<file path="config.mk">
export PLATFORM = ihp-sg13g2
export DESIGN_NAME = oam_dma_bus_arbiter
export DESIGN_NICKNAME = d
export VERILOG_FILES = /design/src/rtl/oam_dma_bus_arbiter_pkg.sv /design/src/rtl/oam_dma_fsm.sv /design/src/rtl/oam_dma_bus_arbiter.sv
export SDC_FILE = /design/constraint.sdc
export NUM_CORES = 1
export LEC_CHECK = 0
export BUFFER_PORTS_ARGS = -buffer_cell sg13g2_buf_2
export CORE_UTILIZATION = 46
export CTS_CLUSTER_DIAMETER = 50
export DETAILED_ROUTE_END_ITERATION = 7
export GPL_TIMING_DRIVEN = 0
export PLACE_DENSITY = 0.86
export SLEW_MARGIN = 25
export SYNTH_ARGS = -nofsm -noshare
export SYNTH_HDL_FRONTEND = slang
export SYNTH_SLANG_ARGS = --single-unit
</file>
<file path="constraint.sdc">
create_clock -name clk -period 1.13 [get_ports clk]
set_input_delay 0.226 -clock clk [delete_from_list [all_inputs] [get_ports clk]]
set_output_delay 0.226 -clock clk [all_outputs]
set_load 0.05 [all_outputs]
</file>
<file path="src/rtl/oam_dma_bus_arbiter_pkg.sv">
// Shared types and constants for the OAM DMA bus arbiter.
// State encoding, bus widths, register addresses, page length.
package oam_dma_bus_arbiter_pkg;

  typedef enum logic [2:0] {
    ST_IDLE,
    ST_HALT,
    ST_ALIGN,
    ST_READ,
    ST_WRITE
  } dma_state_e;

  localparam int ADDR_W  = 16;
  localparam int DATA_W  = 8;
  localparam int DMA_LEN = 256;

  localparam logic [15:0] DMA_REG_A  = 16'h4014;
  localparam logic [15:0] OAM_DATA_A = 16'h2004;

  localparam logic [7:0] IDX_LAST = 8'(DMA_LEN - 1);

endpackage

</file>
<file path="src/rtl/oam_dma_fsm.sv">
// OAM DMA sequencer: state, page, idx, latch, cycle parity, DMA bus drive.
// Ports: clk, reset_n, cpu_* (trigger snoop), mem_rdata, dma_* bus drive.
// Macro OAM_DMA_ALIGN_EN: insert ALIGN so READ lands on get (even) cycles.
module oam_dma_fsm
  import oam_dma_bus_arbiter_pkg::*;
#(
  parameter int              ADDR_WIDTH    = ADDR_W,
  parameter int              DATA_WIDTH    = DATA_W,
  parameter logic [ADDR_WIDTH-1:0] DMA_REG_ADDR  = DMA_REG_A,
  parameter logic [ADDR_WIDTH-1:0] OAM_DATA_ADDR = OAM_DATA_A
) (
  input  logic                  clk,
  input  logic                  reset_n,
  input  logic [ADDR_WIDTH-1:0] cpu_addr,
  input  logic [DATA_WIDTH-1:0] cpu_wdata,
  input  logic                  cpu_we,
  input  logic [DATA_WIDTH-1:0] mem_rdata,
  output logic                  dma_active,
  output logic [ADDR_WIDTH-1:0] dma_addr,
  output logic [DATA_WIDTH-1:0] dma_wdata,
  output logic                  dma_we
);

`ifdef OAM_DMA_ALIGN_EN
  localparam logic ALIGN_EN = 1'b1;
`else
  localparam logic ALIGN_EN = 1'b0;
`endif

  dma_state_e            state, state_nx;
  logic [DATA_WIDTH-1:0] page, page_nx;
  logic [7:0]            idx, idx_nx;
  logic [DATA_WIDTH-1:0] latch, latch_nx;
  logic                  cycle_odd;
  logic                  trig;
  logic                  need_align;

  assign trig = cpu_we && (cpu_addr == DMA_REG_ADDR);

  // HALT on a get cycle would put READ on a put cycle.
  assign need_align = ALIGN_EN && !cycle_odd;

  always_ff @(posedge clk) begin
    if (!reset_n) begin
      state     <= ST_IDLE;
      page      <= '0;
      idx       <= '0;
      latch     <= '0;
      cycle_odd <= 1'b0;
    end else begin
      state     <= state_nx;
      page      <= page_nx;
      idx       <= idx_nx;
      latch     <= latch_nx;
      cycle_odd <= ~cycle_odd;
    end
  end

  always_comb begin
    state_nx  = state;
    page_nx   = page;
    idx_nx    = idx;
    latch_nx  = latch;
    dma_addr  = cpu_addr;
    dma_wdata = latch;
    dma_we    = 1'b0;
    unique case (state)
      ST_IDLE: begin
        if (trig) begin
          page_nx  = cpu_wdata;
          idx_nx   = '0;
          state_nx = ST_HALT;
        end
      end
      ST_HALT: begin
        state_nx = need_align ? ST_ALIGN : ST_READ;
      end
      ST_ALIGN: begin
        state_nx = ST_READ;
      end
      ST_READ: begin
        dma_addr = ADDR_WIDTH'({page, idx});
        latch_nx = mem_rdata;
        state_nx = ST_WRITE;
      end
      ST_WRITE: begin
        dma_addr = OAM_DATA_ADDR;
        dma_we   = 1'b1;
        if (idx == IDX_LAST) begin
          state_nx = ST_IDLE;
        end else begin
          idx_nx   = idx + 8'd1;
          state_nx = ST_READ;
        end
      end
      default: state_nx = ST_IDLE;
    endcase
  end

  assign dma_active = (state != ST_IDLE);

endmodule

</file>
<file path="src/rtl/oam_dma_bus_arbiter.sv">
// Shares the 6502 bus between the CPU and the OAM DMA engine.
// Ports: clk, reset_n, cpu_* in, cpu_rdata/cpu_stall out, mem_* bus, dma_active.
// Macro OAM_DMA_ALIGN_EN: see oam_dma_fsm (parity alignment cycle).
module oam_dma_bus_arbiter
  import oam_dma_bus_arbiter_pkg::*;
#(
  parameter int              ADDR_WIDTH    = ADDR_W,
  parameter int              DATA_WIDTH    = DATA_W,
  parameter logic [ADDR_WIDTH-1:0] DMA_REG_ADDR  = DMA_REG_A,
  parameter logic [ADDR_WIDTH-1:0] OAM_DATA_ADDR = OAM_DATA_A
) (
  input  logic                  clk,
  input  logic                  reset_n,
  input  logic [ADDR_WIDTH-1:0] cpu_addr,
  input  logic [DATA_WIDTH-1:0] cpu_wdata,
  input  logic                  cpu_we,
  output logic [DATA_WIDTH-1:0] cpu_rdata,
  output logic                  cpu_stall,
  output logic [ADDR_WIDTH-1:0] mem_addr,
  output logic [DATA_WIDTH-1:0] mem_wdata,
  output logic                  mem_we,
  input  logic [DATA_WIDTH-1:0] mem_rdata,
  output logic                  dma_active
);

  logic [ADDR_WIDTH-1:0] dma_addr;
  logic [DATA_WIDTH-1:0] dma_wdata;
  logic                  dma_we;

  oam_dma_fsm #(
    .ADDR_WIDTH    (ADDR_WIDTH),
    .DATA_WIDTH    (DATA_WIDTH),
    .DMA_REG_ADDR  (DMA_REG_ADDR),
    .OAM_DATA_ADDR (OAM_DATA_ADDR)
  ) u_fsm (
    .clk        (clk),
    .reset_n    (reset_n),
    .cpu_addr   (cpu_addr),
    .cpu_wdata  (cpu_wdata),
    .cpu_we     (cpu_we),
    .mem_rdata  (mem_rdata),
    .dma_active (dma_active),
    .dma_addr   (dma_addr),
    .dma_wdata  (dma_wdata),
    .dma_we     (dma_we)
  );

  // Trigger write passes through in IDLE; DMA owns the bus otherwise.
  assign mem_addr  = dma_active ? dma_addr  : cpu_addr;
  assign mem_wdata = dma_active ? dma_wdata : cpu_wdata;
  assign mem_we    = dma_active ? dma_we    : cpu_we;

  assign cpu_stall = dma_active;
  assign cpu_rdata = mem_rdata;

endmodule

</file>
* After elaboration in Yosys (flattened, before gate mapping)
Cells that the tools add are included.
** Cells by class
- Add/subtract/negate cells :: 1
- Multiply operators :: 0
- Divide/modulo/power cells :: 0
- Magnitude comparators :: 0
- Eq/ne operators :: 8
- Shift operators :: 0
- Muxes and demuxes :: 11
- Bitwise gates (word level) :: 0
- Reductions and logical operators :: 7
** Operator list (number)
- 16-bit one-hot mux with 2 select lines :: 1
- 8-bit 2-to-1 mux :: 3
- 16-bit by 15-bit == test with 1-bit output, second input constant :: 1
- 16-bit 2-to-1 mux :: 1
- 8-bit one-hot mux with 2 select lines :: 1
- 3-bit one-hot mux with 4 select lines :: 1
- 8-bit by 1-bit adder with 8-bit output, second input constant :: 1
- 8-bit == test, second input constant :: 1
- 3-bit by 2-bit == test with 1-bit output, second input constant :: 2
- 3-bit by 1-bit == test with 1-bit output, second input constant :: 1
- 3-bit == test, second input constant :: 1
- 3-bit logical NOT :: 1
- 3-bit 2-to-1 mux :: 1
- 3-bit AND reduction :: 1
- 3-bit nonzero test :: 1
- 1-bit 2-to-1 mux :: 2
- 2-bit 2-to-1 mux :: 1
- 2-bit by 1-bit inequality test with 1-bit output, second input constant :: 1
- 2-bit inequality test, second input constant :: 1
- 2-bit AND reduction :: 1
- 2-bit nonzero test :: 1
- 2-bit OR reduction :: 1
- 1-bit logical AND :: 1
** Storage, ports and cells
- Flip-flop bits (word level) :: 27
- Latch bits :: 0
- Bits in writable memories :: 0
- ROM bits :: 0
- Bits of input ports :: 35
- Output and inout bits :: 35
- Memories :: 0

* Logic depth before layout (Yosys ltp)
Gate-level depths: netlist (run 1).
- Depth in word-level cells :: 4
- Depth in mapped cells :: 7

* Hierarchy
From an unflattened synthesis (run 1), not the netlist that was laid out.
** Second synthesis, totals
- Cells, all modules :: 249
- Area total of the unflattened synthesis :: 3820.9 µm²
** By module, submodules not included
- oam_dma_fsm :: instances 1, cells each 212, area each 3156.8 µm², seq. area each 1322.7 µm²
- oam_dma_bus_arbiter :: instances 1, cells each 37, area each 664.1 µm², seq. area each 0.0 µm²

* Worst setup path before layout (run 1)
No wires, ideal clock.
- Path type :: register to output
- Start :: register u_fsm.state[2]
- End :: output port dma_active
- Arrival :: 1059 ps
- Data required time :: 904 ps
- Setup slack :: -155 ps
- Stages on the path, launching flop included :: 6
- Buffers on the path :: 3
- Cell sequence :: dfrbpq_1 buf_2 nor3_1 buf_1 inv_1 buf_1
** Between the ends
- Word-level cells in the longest chain between the ends :: 1
** RTL lines
- from (decl) :: RTL line oam_dma_fsm.sv:30 : dma_state_e state, state_nx;
- from (signal assigned) :: RTL line oam_dma_fsm.sv:51 : state <= state_nx;
- 3-bit nonzero test :: RTL line oam_dma_fsm.sv:100 : assign dma_active = (state != ST_IDLE);
- to (decl) :: RTL line oam_dma_bus_arbiter.sv:23 : output logic dma_active
Every way passes these cells.

* Final worst setup path (run 1)
- Start :: register u_fsm.state[1]
- End :: output port mem_addr[14]
** Between the ends
- Word-level cells in the longest chain between the ends :: 3
- Elaborated cells between the ends (all ways) :: 5
** RTL lines
- 3-bit == test or 3-bit by 2-bit == test with 1-bit output (tied branches) :: RTL line oam_dma_fsm.sv:67 : unique case (state)
- 16-bit one-hot mux with 2 select lines :: RTL line oam_dma_fsm.sv:67
- 16-bit 2-to-1 mux * :: RTL line oam_dma_bus_arbiter.sv:49 : assign mem_addr = dma_active ? dma_addr : cpu_addr;
- to (decl) :: RTL line oam_dma_bus_arbiter.sv:19 : output logic [ADDR_WIDTH-1:0] mem_addr,
Mark *: on every way between the ends. The rest lies on a longest branch, timed or not.

==> results of run 1 <==
## where the power goes
group          internal [mW]  switching (mW)
clock network          0.177           0.216
logic                  0.414           0.463
registers               1.31          0.0111
total                   1.90           0.690
## routing by layer
layer / track usage / routed length, um / vias up
Metal1: - / - / 995
Metal2: 0.2483 / 4833 / 984
Metal3: 0.1324 / 3869 / 127
Metal4: 0.01475 / 889 / 5
Metal5: 0 / 36 / -
## kinds of logic (layout without fill, tap and decap cells)
family | Yosys count | count (layout) | synth area share
XOR/XNOR | 2 | 2 | 0.009600
AO/OA/AOI/OAI | 59 | 59 | 0.1906
AND/OR/NAND/NOR | 71 | 71 | 0.2064
buffers and inverters | 46 | 157 | 0.1056
other | 1 | 27 | 0.002400
multiplexers | 8 | 8 | 0.04800
flip-flops | 27 | 27 | 0.4374
## state kept, by name, summed over array words and instances, names as in the netlist
register / count
u_fsm.idx: 8
u_fsm.dma_wdata: 8
u_fsm.page: 8
u_fsm.state: 3
## area by class of cell
type	count	area (um^2)
tie cells	27	196.0
fillers	258	1613
flip-flops and latches	27	1328
inverters	24	137.9
clock inverters	1	5.443
multi-input cells	140	1417
plain buffers	20	206.8
clock buffers	6	79.83
repair buffers	106	1417
## metrics by stage
| stage | hold slack (ns) | area, um^2 |
|---|---|---|
| floorplan | 0.2728 | 3244 |
| global placement | 0.2823 | 3870 |
| detailed placement | 0.2901 | 3950 |
| CTS | 0.1846 | 4641 |
| global route | 0.1900 | 4788 |
| finish | 0.1963 | 4788 |
## path summary, 6_finish.rpt
| path | startpoint | endpoint | depth (start not counted) |
|---|---|---|---|
| hold / removal | mem_rdata[6] | u_fsm.dma_wdata[6]$_SDFFE_PN0P_ | 3 |
| setup / recovery | u_fsm.state[1]$_SDFFE_PN0P_ | mem_addr[14] | 8 |
| setup reg to reg | u_fsm.state[0]$_SDFFE_PN0P_ | u_fsm.idx[5]$_SDFFE_PN0P_ | 9 |
| hold reg to reg | u_fsm.page[5]$_SDFFE_PN0P_ | u_fsm.page[5]$_SDFFE_PN0P_ | 2 |
## tightest hold or removal path: cells and delay by family
| family | cells | cell delay [ns] |
|---|---|---|
| buffers and inverters | 1 | 0.06 |
| and+or+nand+nor | 1 | 0.03 |
| AOI/OAI and AO/OA | 1 | 0.05 |
## Yosys cell counts (all sizes together)
library cell / number
nand2: 32
dfrbpq: 27
a21oi: 24
inv: 24
buf: 22
a22oi: 17
o21ai: 16
mux2: 8
nand3: 8
nor2: 7
nand4: 5
nor3: 4
nand2b: 3
nor2b: 3
nor4: 3
a221oi: 2
and2: 2
and3: 2
and4: 2
xnor2: 2
tiehi: 1
## timing repair
| item | 4_1_cts | 5_1_grt |
|---|---|---|
| gates resized for setup | 74 | 24 |
| hold endpoints to repair | 0 | 0 |
| hold buffers | 0 | 0 |
| pin swaps | 19 | 10 |
| setup buffers | 21 | 9 |
| endpoints found under the setup margin | 39 | 46 |
==> results.py, run 1 <==
metrics = {
    "sta": {
        "finalMaxSlewViolations": 0,
        "finalCritPeriodShare": 1.240,
        "slew_headroom": 0.8902,
        "rsz0062_at_grt": "true",
        "fin_crit_ns": 1.401,
        "max_freq_ghz": 0.7136,
        "hold_viol_final": 0,
        "fin_tns_setup_ns": -6.780,
        "worst_slew_pin_slew_ns": 0.2754,
        "fin_ws_ns": -0.2714,
        "final-setup-viol-count": 42,
        "finClkSkew_ns": 0.003759,
        "drv_fanout": 0,
    },
    "cts": {
        "worstSkewPairLatency_ns": 0.20,
        "cts_tree": "done",
        "clk_root_buffer_cell": "buf_4",
        "cts_buffer_depth": 2,
        "clkSlewWorstSetupHoldPaths_ns": 0.05,
        "htree_num_levels": 2,
        "clock_sinks": 27,
        "numCtsBuffers": 5,
    },
    "detailed_routing": {
        "vias": 2111,
        "drtAntennaViolNets": 0,
        "routed_wl_um": 9627,
        "first_iter_violations": 164,
        "drcViolationCount": 0,
        "routed_via_density": 6.014,
        "drtPass1Iterations": 4,
        "post_drt_wl_per_cell_um": 27.43,
    },
    "synthesis": {
        "yosys-top-cells-area": "dfrbpq_1 44%, nand2_1 7.7%, a21oi_1 7.2%, a22oi_1 6.1%, mux2_1 4.8%",
        "yosys.area.top_type": "dfrbpq_1",
        "synth_top_cell_area_share": 0.4374,
        "seq_area_frac_synth": 0.4374,
        "ys_ff_latch": 27,
        "syn_area_um2": 3025,
        "yosysWarnings": 1,
        "synthCells": 214,
        "synth.avg_cell_area_um2": 14.13,
        "ys_types": 26,
    },
    "outcome": {
        "violations": "setup timing",
        "status": "finished with violations",
    },
    "critical_path": {
        "cp-start-kind": "flip-flop",
        "crit_family": "buffers and inverters",
        "r2r_setup_slack_ns": -0.13,
        "slowest_stage": "dfrbpq_2",
        "path_buf_inv": 4,
        "end_kind": "output pin",
        "path_cells": "nand2_2 -> nor2_2 -> nor2_2 -> buf_8 -> buf_16 -> a22oi_1 -> inv_2 -> buf_8",
        "cp.required_ns": 0.90,
        "path_max_fanout": 8,
        "worstPathArrival_ns": 1.18,
        "cpPeakStageDelay_ns": 0.22,
        "path_class": "reg -> out",
    },
    "floorplan": {
        "rows": 21,
        "tap_cells": 0,
        "dieHeight_um": 116.1,
        "core_area_um2": 6401,
        "ios": 70,
        "start_util": 0.4725,
        "die_area_um2": 13480,
        "die-width_um": 116.1,
    },
    "global_routing": {
        "grt_antenna_before_repair": 0,
        "grt_pass1_wl_um": 14260,
        "track_usage": 0.09440,
        "grt_pass1_vias": 2037,
        "grt_max_degree": 9,
        "overflow": 0,
    },
    "final_layout": {
        "n_antenna_cell": 0,
        "fin_nets": 386,
        "drive_above_1_share": 0.3305,
        "final_common_cell": "buf_2",
        "finalNonFillerCells": 351,
        "final_core_util": 0.7480,
        "final_cell_mix": "53 x buf_2, 31 x nand2_1, 30 x buf_1",
        "area_growth_pct": 58.31,
    },
    "min_path": {
        "hold_class": "in -> reg",
    },
    "pwr": {
        "peakVddDrop_mv": 3.939,
        "leakage_nw": 148.6,
        "p_per_area_nw_per_um2": 541.2,
        "finalPower_mw": 2.591,
    },
    "placed_design": {
        "numPortBuffers": 69,
        "dp_hpwl_um": 6173,
        "dp_cells": 320,
        "dp_slack_ns": -0.3672,
        "place.gp.congestion": 0.5254,
    },
    "job": {
        "max-cap-violations": 0,
    },
}
(Power assumes the default switching activity.)
==> run 2, diff against run 1 <==
--- a/config.mk
+++ b/config.mk
@@ -6,10 +6,12 @@
 export NUM_CORES = 1
 export LEC_CHECK = 0
 export BUFFER_PORTS_ARGS = -buffer_cell sg13g2_buf_2
+export CAP_MARGIN = 15
 export CORE_UTILIZATION = 46
 export CTS_CLUSTER_DIAMETER = 50
 export DETAILED_ROUTE_END_ITERATION = 7
 export GPL_TIMING_DRIVEN = 0
+export MAX_ROUTING_LAYER = Metal4
 export PLACE_DENSITY = 0.86
 export SLEW_MARGIN = 25
 export SYNTH_ARGS = -nofsm -noshare
==> results.py, run 2 (synthesized netlist as in run 1, its figures left out) <==
metrics = {
    "detailed_routing": {
        "routed_wl_um": 9703,
        "routed_via_density": 5.983,
        "first_iter_violations": 128,
        "drtPass1Iterations": 4,
        "drcViolationCount": 0,
        "post_drt_wl_per_cell_um": 27.57,
        "drtAntennaViolNets": 0,
        "vias": 2106,
    },
    "sta": {
        "slew_headroom": 0.8885,
        "max_freq_ghz": 0.7023,
        "fin_crit_ns": 1.424,
        "finClkSkew_ns": 0.005031,
        "finalMaxSlewViolations": 0,
        "finalCritPeriodShare": 1.260,
        "final-setup-viol-count": 39,
        "fin_ws_ns": -0.2939,
        "rsz0062_at_grt": "true",
        "whs_ns": 0.1933,
        "hold_viol_final": 0,
        "drv_fanout": 0,
        "worst_slew_pin_slew_ns": 0.2796,
        "fin_tns_setup_ns": -7.180,
    },
    "min_path": {
        "hold_path_startpoint": "mem_rdata[6]",
        "worstHoldEndpoint": "u_fsm.dma_wdata[6]$_SDFFE_PN0P_",
        "min_path_cells": 3,
        "hold_class": "in -> reg",
    },
    "floorplan": {
        "core_area_um2": 6401,
        "start_util": 0.4725,
        "die_area_um2": 13480,
        "rows": 21,
        "ios": 70,
        "dieHeight_um": 116.1,
        "tap_cells": 0,
        "die-width_um": 116.1,
    },
    "final_layout": {
        "nFillCells": 250,
        "drive_above_1_share": 0.3324,
        "final_cell_mix": "52 x buf_2, 31 x buf_1, 31 x nand2_1",
        "fin_nets": 387,
        "final_common_cell": "buf_2",
        "n_antenna_cell": 0,
        "area_growth_pct": 59.09,
    },
    "critical_path": {
        "r2r-start": "u_fsm.state[0]$_SDFFE_PN0P_",
        "r2r_setup_slack_ns": -0.09,
        "r2r_end": "u_fsm.idx[3]$_SDFFE_PN0P_",
        "rr_worst_depth": 10,
        "cp.required_ns": 0.90,
        "cp-start-kind": "flip-flop",
        "end_kind": "output pin",
        "path_max_fanout": 8,
        "worstPathArrival_ns": 1.20,
        "path_class": "reg -> out",
    },
    "pwr": {
        "peakVddDrop_mv": 6.403,
        "leakage_nw": 149.0,
        "finalPower_mw": 2.590,
        "p_per_area_nw_per_um2": 538.2,
    },
    "global_routing": {
        "grt_pass1_wl_um": 14290,
        "grt_antenna_before_repair": 0,
        "grt_max_degree": 9,
        "track_usage": 0.1317,
        "overflow": 0,
        "grt_pass1_vias": 2054,
    },
    "placed_design": {
        "numPortBuffers": 69,
        "place.gp.congestion": 0.6596,
        "dp_hpwl_um": 6173,
    },
    "cts": {
        "htree_num_levels": 2,
        "numCtsBuffers": 5,
        "cts_buffer_depth": 2,
        "clkSlewWorstSetupHoldPaths_ns": 0.05,
        "worstSkewPairLatency_ns": 0.20,
        "clk_root_buffer_cell": "buf_4",
        "clock_sinks": 27,
        "cts_tree": "done",
        "cts_hold_buf": 0,
    },
    "outcome": {
        "violations": "setup timing",
        "status": "finished with violations",
    },
    "job": {
        "max-cap-violations": 0,
    },
}
[run 2: where the power goes]
part | internal [mW] | total (mW) | switching (mW)
sequential | 1.31 | 1.32 | 0.0103
clock | 0.177 | 0.390 | 0.213
combinational | 0.415 | 0.879 | 0.464
total | 1.90 | 2.59 | 0.688
[run 2: what timing repair did]
action                                  in CTS  in global routing
resized for setup                           74                 26
endpoints found under the setup margin      39                 46
cloned                                       0                  0
pin swaps                                   19                 11
setup buffers                               21                 11
[run 2: area by class of cell]
| class | count | area [um^2] | share of cell area |
|---|---|---|---|
| clock buffer | 6 | 79.83 | 0.01659 |
| sequential | 27 | 1328 | 0.2760 |
| clock inverter | 1 | 5.443 | 0.001131 |
| buffer | 20 | 221.4 | 0.04600 |
| multi-input combinational | 140 | 1419 | 0.2949 |
| timing repair buffer | 107 | 1424 | 0.2960 |
| tie | 27 | 196.0 | 0.04072 |
| inverter | 24 | 137.9 | 0.02866 |
[run 2: worst max-delay path, cell delays in order (launching register included)]
cell      delay [ns]
dfrbpq_2        0.21
buf_4           0.08
nor2_2          0.07
and2_2          0.14
nor2_2          0.07
buf_8           0.10
buf_16          0.08
a22oi_1         0.07
inv_1           0.08
buf_8           0.10
[run 2: how the worst max path moves through the flow]
stage	start	to	depth (start not counted)
after floorplan	u_fsm.state[1]$_SDFFE_PN0P_	mem_addr[13]	5
after global placement	cpu_addr[1]	u_fsm.idx[3]$_SDFFE_PN0P_	8
after detailed placement	cpu_addr[1]	u_fsm.idx[3]$_SDFFE_PN0P_	9
after CTS	u_fsm.state[1]$_SDFFE_PN0P_	mem_wdata[7]	6
after global routing	u_fsm.state[1]$_SDFFE_PN0P_	mem_addr[6]	9
final	u_fsm.state[1]$_SDFFE_PN0P_	mem_addr[6]	9
[run 2: metrics by stage]
step	instance area [um^2]	util	setup WS, ns	instances
detailed placement	3950	0.6171	-0.3672	320
global route	4812	0.7517	-0.3923	352
global placement	3870	0.6046	-0.1439	309
finish	4812	0.7517	-0.2939	352
CTS	4641	0.7251	-0.1765	346
floorplan	3244	-	0.0003589	240
[run 2: routing by layer]
| layer | vias up | track usage | routed length, um |
|---|---|---|---|
| Metal1 | 995 | - | - |
| Metal4 | 0 | 0.01475 | 1116 |
| Metal3 | 161 | 0.1324 | 3686 |
| Metal5 | - | - | 0 |
| Metal2 | 950 | 0.2476 | 4900 |
==> run 3, diff against run 2 <==
==> constraint.sdc (replaced) <==
create_clock -name clk -period 1.13 [get_ports clk]
set_input_delay 0.0565 -clock clk [delete_from_list [all_inputs] [get_ports clk]]
set_output_delay 0.0565 -clock clk [all_outputs]
set_load 0.05 [all_outputs]
==> results.py, run 3 (synthesized netlist as in run 1, its figures left out) <==
metrics = {
    "global_routing": {
        "gr-usage-metal4": 0.01019,
        "track_usage": 0.1174,
        "grt_pass1_wl_um": 12700,
        "use_metal3": 0.1100,
        "overflow": 0,
        "grt_max_degree": 9,
        "grt-busiest-layer": "Metal2",
        "grt_antenna_before_repair": 0,
        "metal2_usage": 0.2346,
        "grt_pass1_vias": 1885,
    },
    "sta": {
        "whs_ns": 0.02686,
        "finClkSkew_ns": 0.007836,
        "fin_crit_ns": 1.141,
        "max_freq_ghz": 0.8767,
        "final-setup-viol-count": 2,
        "slew_headroom": 0.9091,
        "finalCritPeriodShare": 1.009,
        "fin_ws_ns": -0.01064,
        "worst_slew_pin_slew_ns": 0.2278,
        "drv_fanout": 0,
        "hold_viol_final": 0,
        "rsz0062_at_grt": "true",
        "finalMaxSlewViolations": 0,
    },
    "placed_design": {
        "numPortBuffers": 69,
        "dp_cells": 320,
        "dpl_cell_area_um2": 3919,
        "place.gp.congestion": 0.6768,
        "dp_hpwl_um": 5946,
    },
    "floorplan": {
        "rows": 21,
        "die-width_um": 116.1,
        "dieHeight_um": 116.1,
        "ios": 70,
        "core_area_um2": 6401,
        "tap_cells": 0,
        "start_util": 0.4725,
        "die_area_um2": 13480,
    },
    "outcome": {
        "violations": "setup timing",
        "status": "finished with violations",
    },
    "final_layout": {
        "final_common_cell": "buf_2",
        "nFillCells": 287,
        "area_growth_pct": 50.99,
        "final_cell_mix": "56 x buf_2, 31 x nand2_1, 29 x buf_1",
        "fin_area_um2": 4567,
        "drive_above_1_share": 0.3178,
        "finalNonFillerCells": 343,
        "n_antenna_cell": 0,
        "fin_nets": 379,
    },
    "cts": {
        "numCtsBuffers": 5,
        "clkSlewWorstSetupHoldPaths_ns": 0.04,
        "cts_tree": "done",
        "clk_root_buffer_cell": "buf_4",
        "worstSkewPairLatency_ns": 0.20,
        "clock_sinks": 27,
        "cts_buffer_depth": 2,
        "htree_num_levels": 2,
    },
    "detailed_routing": {
        "drtPass1Iterations": 4,
        "vias": 1990,
        "first_iter_violations": 107,
        "drtAntennaViolNets": 0,
        "post_drt_wl_per_cell_um": 25.40,
        "drcViolationCount": 0,
        "routed_wl_um": 8712,
        "routed_via_density": 5.802,
    },
    "pwr": {
        "clkPwrFrac": 0.151,
        "switching_power_uw": 652.3,
        "p_per_area_nw_per_um2": 536.9,
        "combPwrFrac": 0.309,
        "switching_share": 0.2660,
        "power_frac_seq": 0.540,
        "leakage_nw": 154.6,
        "intPower_mw": 1.799,
        "peakVddDrop_mv": 5.463,
    },
    "critical_path": {
        "crit_family": "buffers and inverters",
        "worstPathArrival_ns": 1.08,
        "cp-start-kind": "flip-flop",
        "slowest_stage": "dfrbpq_2",
        "path_cells": "nand2_2 -> nor2_2 -> nor2_2 -> buf_8 -> buf_16 -> a22oi_1 -> inv_2 -> buf_8",
        "path_max_fanout": 8,
        "cpPeakStageDelay_ns": 0.22,
        "path_class": "reg -> out",
        "cp.required_ns": 1.07,
        "end_kind": "output pin",
        "path_buf_inv": 4,
    },
    "min_path": {
        "hold_class": "in -> reg",
    },
    "job": {
        "max-cap-violations": 0,
    },
}
[run 3: cell count changes in the layout (fill, tap and decap cells not counted), sizes merged]
cell / delta
buf: -9
[run 3: cell type report]
type / count / area [um^2] / share of cell area
Inverter: 24 / 132.5 / 0.02900
Tie cell: 27 / 196.0 / 0.04291
Buffer: 20 / 192.3 / 0.04211
Timing Repair Buffer: 99 / 1236 / 0.2706
Clock inverter: 1 / 5.443 / 0.001192
Clock buffer: 5 / 72.58 / 0.01589
Sequential cell: 27 / 1328 / 0.2908
Multi-Input combinational cell: 140 / 1404 / 0.3075
[run 3: per-stage QoR]
| stage | total power [mW] | util | setup TNS [ns] | setup slack [ns] |
|---|---|---|---|---|
| 6_report | 2.452 | 0.7134 | -0.01786 | -0.01064 |
| 3_3_place_gp | 1.912 | 0.5998 | -1.014 | -0.1209 |
| 3_5_place_dp | 1.927 | 0.6122 | -4.033 | -0.1818 |
| 4_1_cts | 2.385 | 0.6772 | -0.3904 | -0.04530 |
| 5_1_grt | 2.521 | 0.7134 | -1.069 | -0.09742 |
| 2_1_floorplan | 1.733 | - | 0 | 0.01456 |
[run 3: routing by layer]
| layer | wire (um) | vias to the layer above | part of all wire |
|---|---|---|---|
| Metal4 | 662 | 0 | 0.076 |
| Metal3 | 3305 | 106 | 0.38 |
| Metal5 | 0 | - | 0 |
| Metal2 | 4744 | 900 | 0.54 |
| Metal1 | - | 984 | - |
[run 3: what timing repair did]
action,CTS,global route
hold buffers,0,0
endpoints found under the setup margin,44,40
pin swaps,4,12
gates resized for setup,49,29
gates cloned,0,0
setup buffers,12,7
endpoints found under the hold margin,0,0
[run 3: worst min-delay path, cell delays in order]
cell	delay (ns)
buf_2	0.07
nand2_1	0.03
nor2_1	0.03
[run 3: power by group through the flow]
stage,Clock (mW),Sequential (mW),Combinational (mW)
6_report,0.369,1.32,0.759
3_3_place_gp,0,1.34,0.574
4_1_cts,0.374,1.32,0.688
2_1_floorplan,0,1.34,0.397
5_1_grt,0.406,1.32,0.792
3_5_place_dp,0,1.34,0.589
[run 3: worst paths after layout]
check	end	slack [ns]	cells after the start	startpoint
max reg2reg	u_fsm.idx[4]$_SDFFE_PN0P_	0	6	u_fsm.idx[6]$_SDFFE_PN0P_
min	u_fsm.idx[5]$_SDFFE_PN0P_	0.03	3	reset_n
max	mem_addr[12]	-0.01	8	u_fsm.state[1]$_SDFFE_PN0P_
min reg2reg	u_fsm.page[0]$_SDFFE_PN0P_	0.30	2	u_fsm.page[0]$_SDFFE_PN0P_
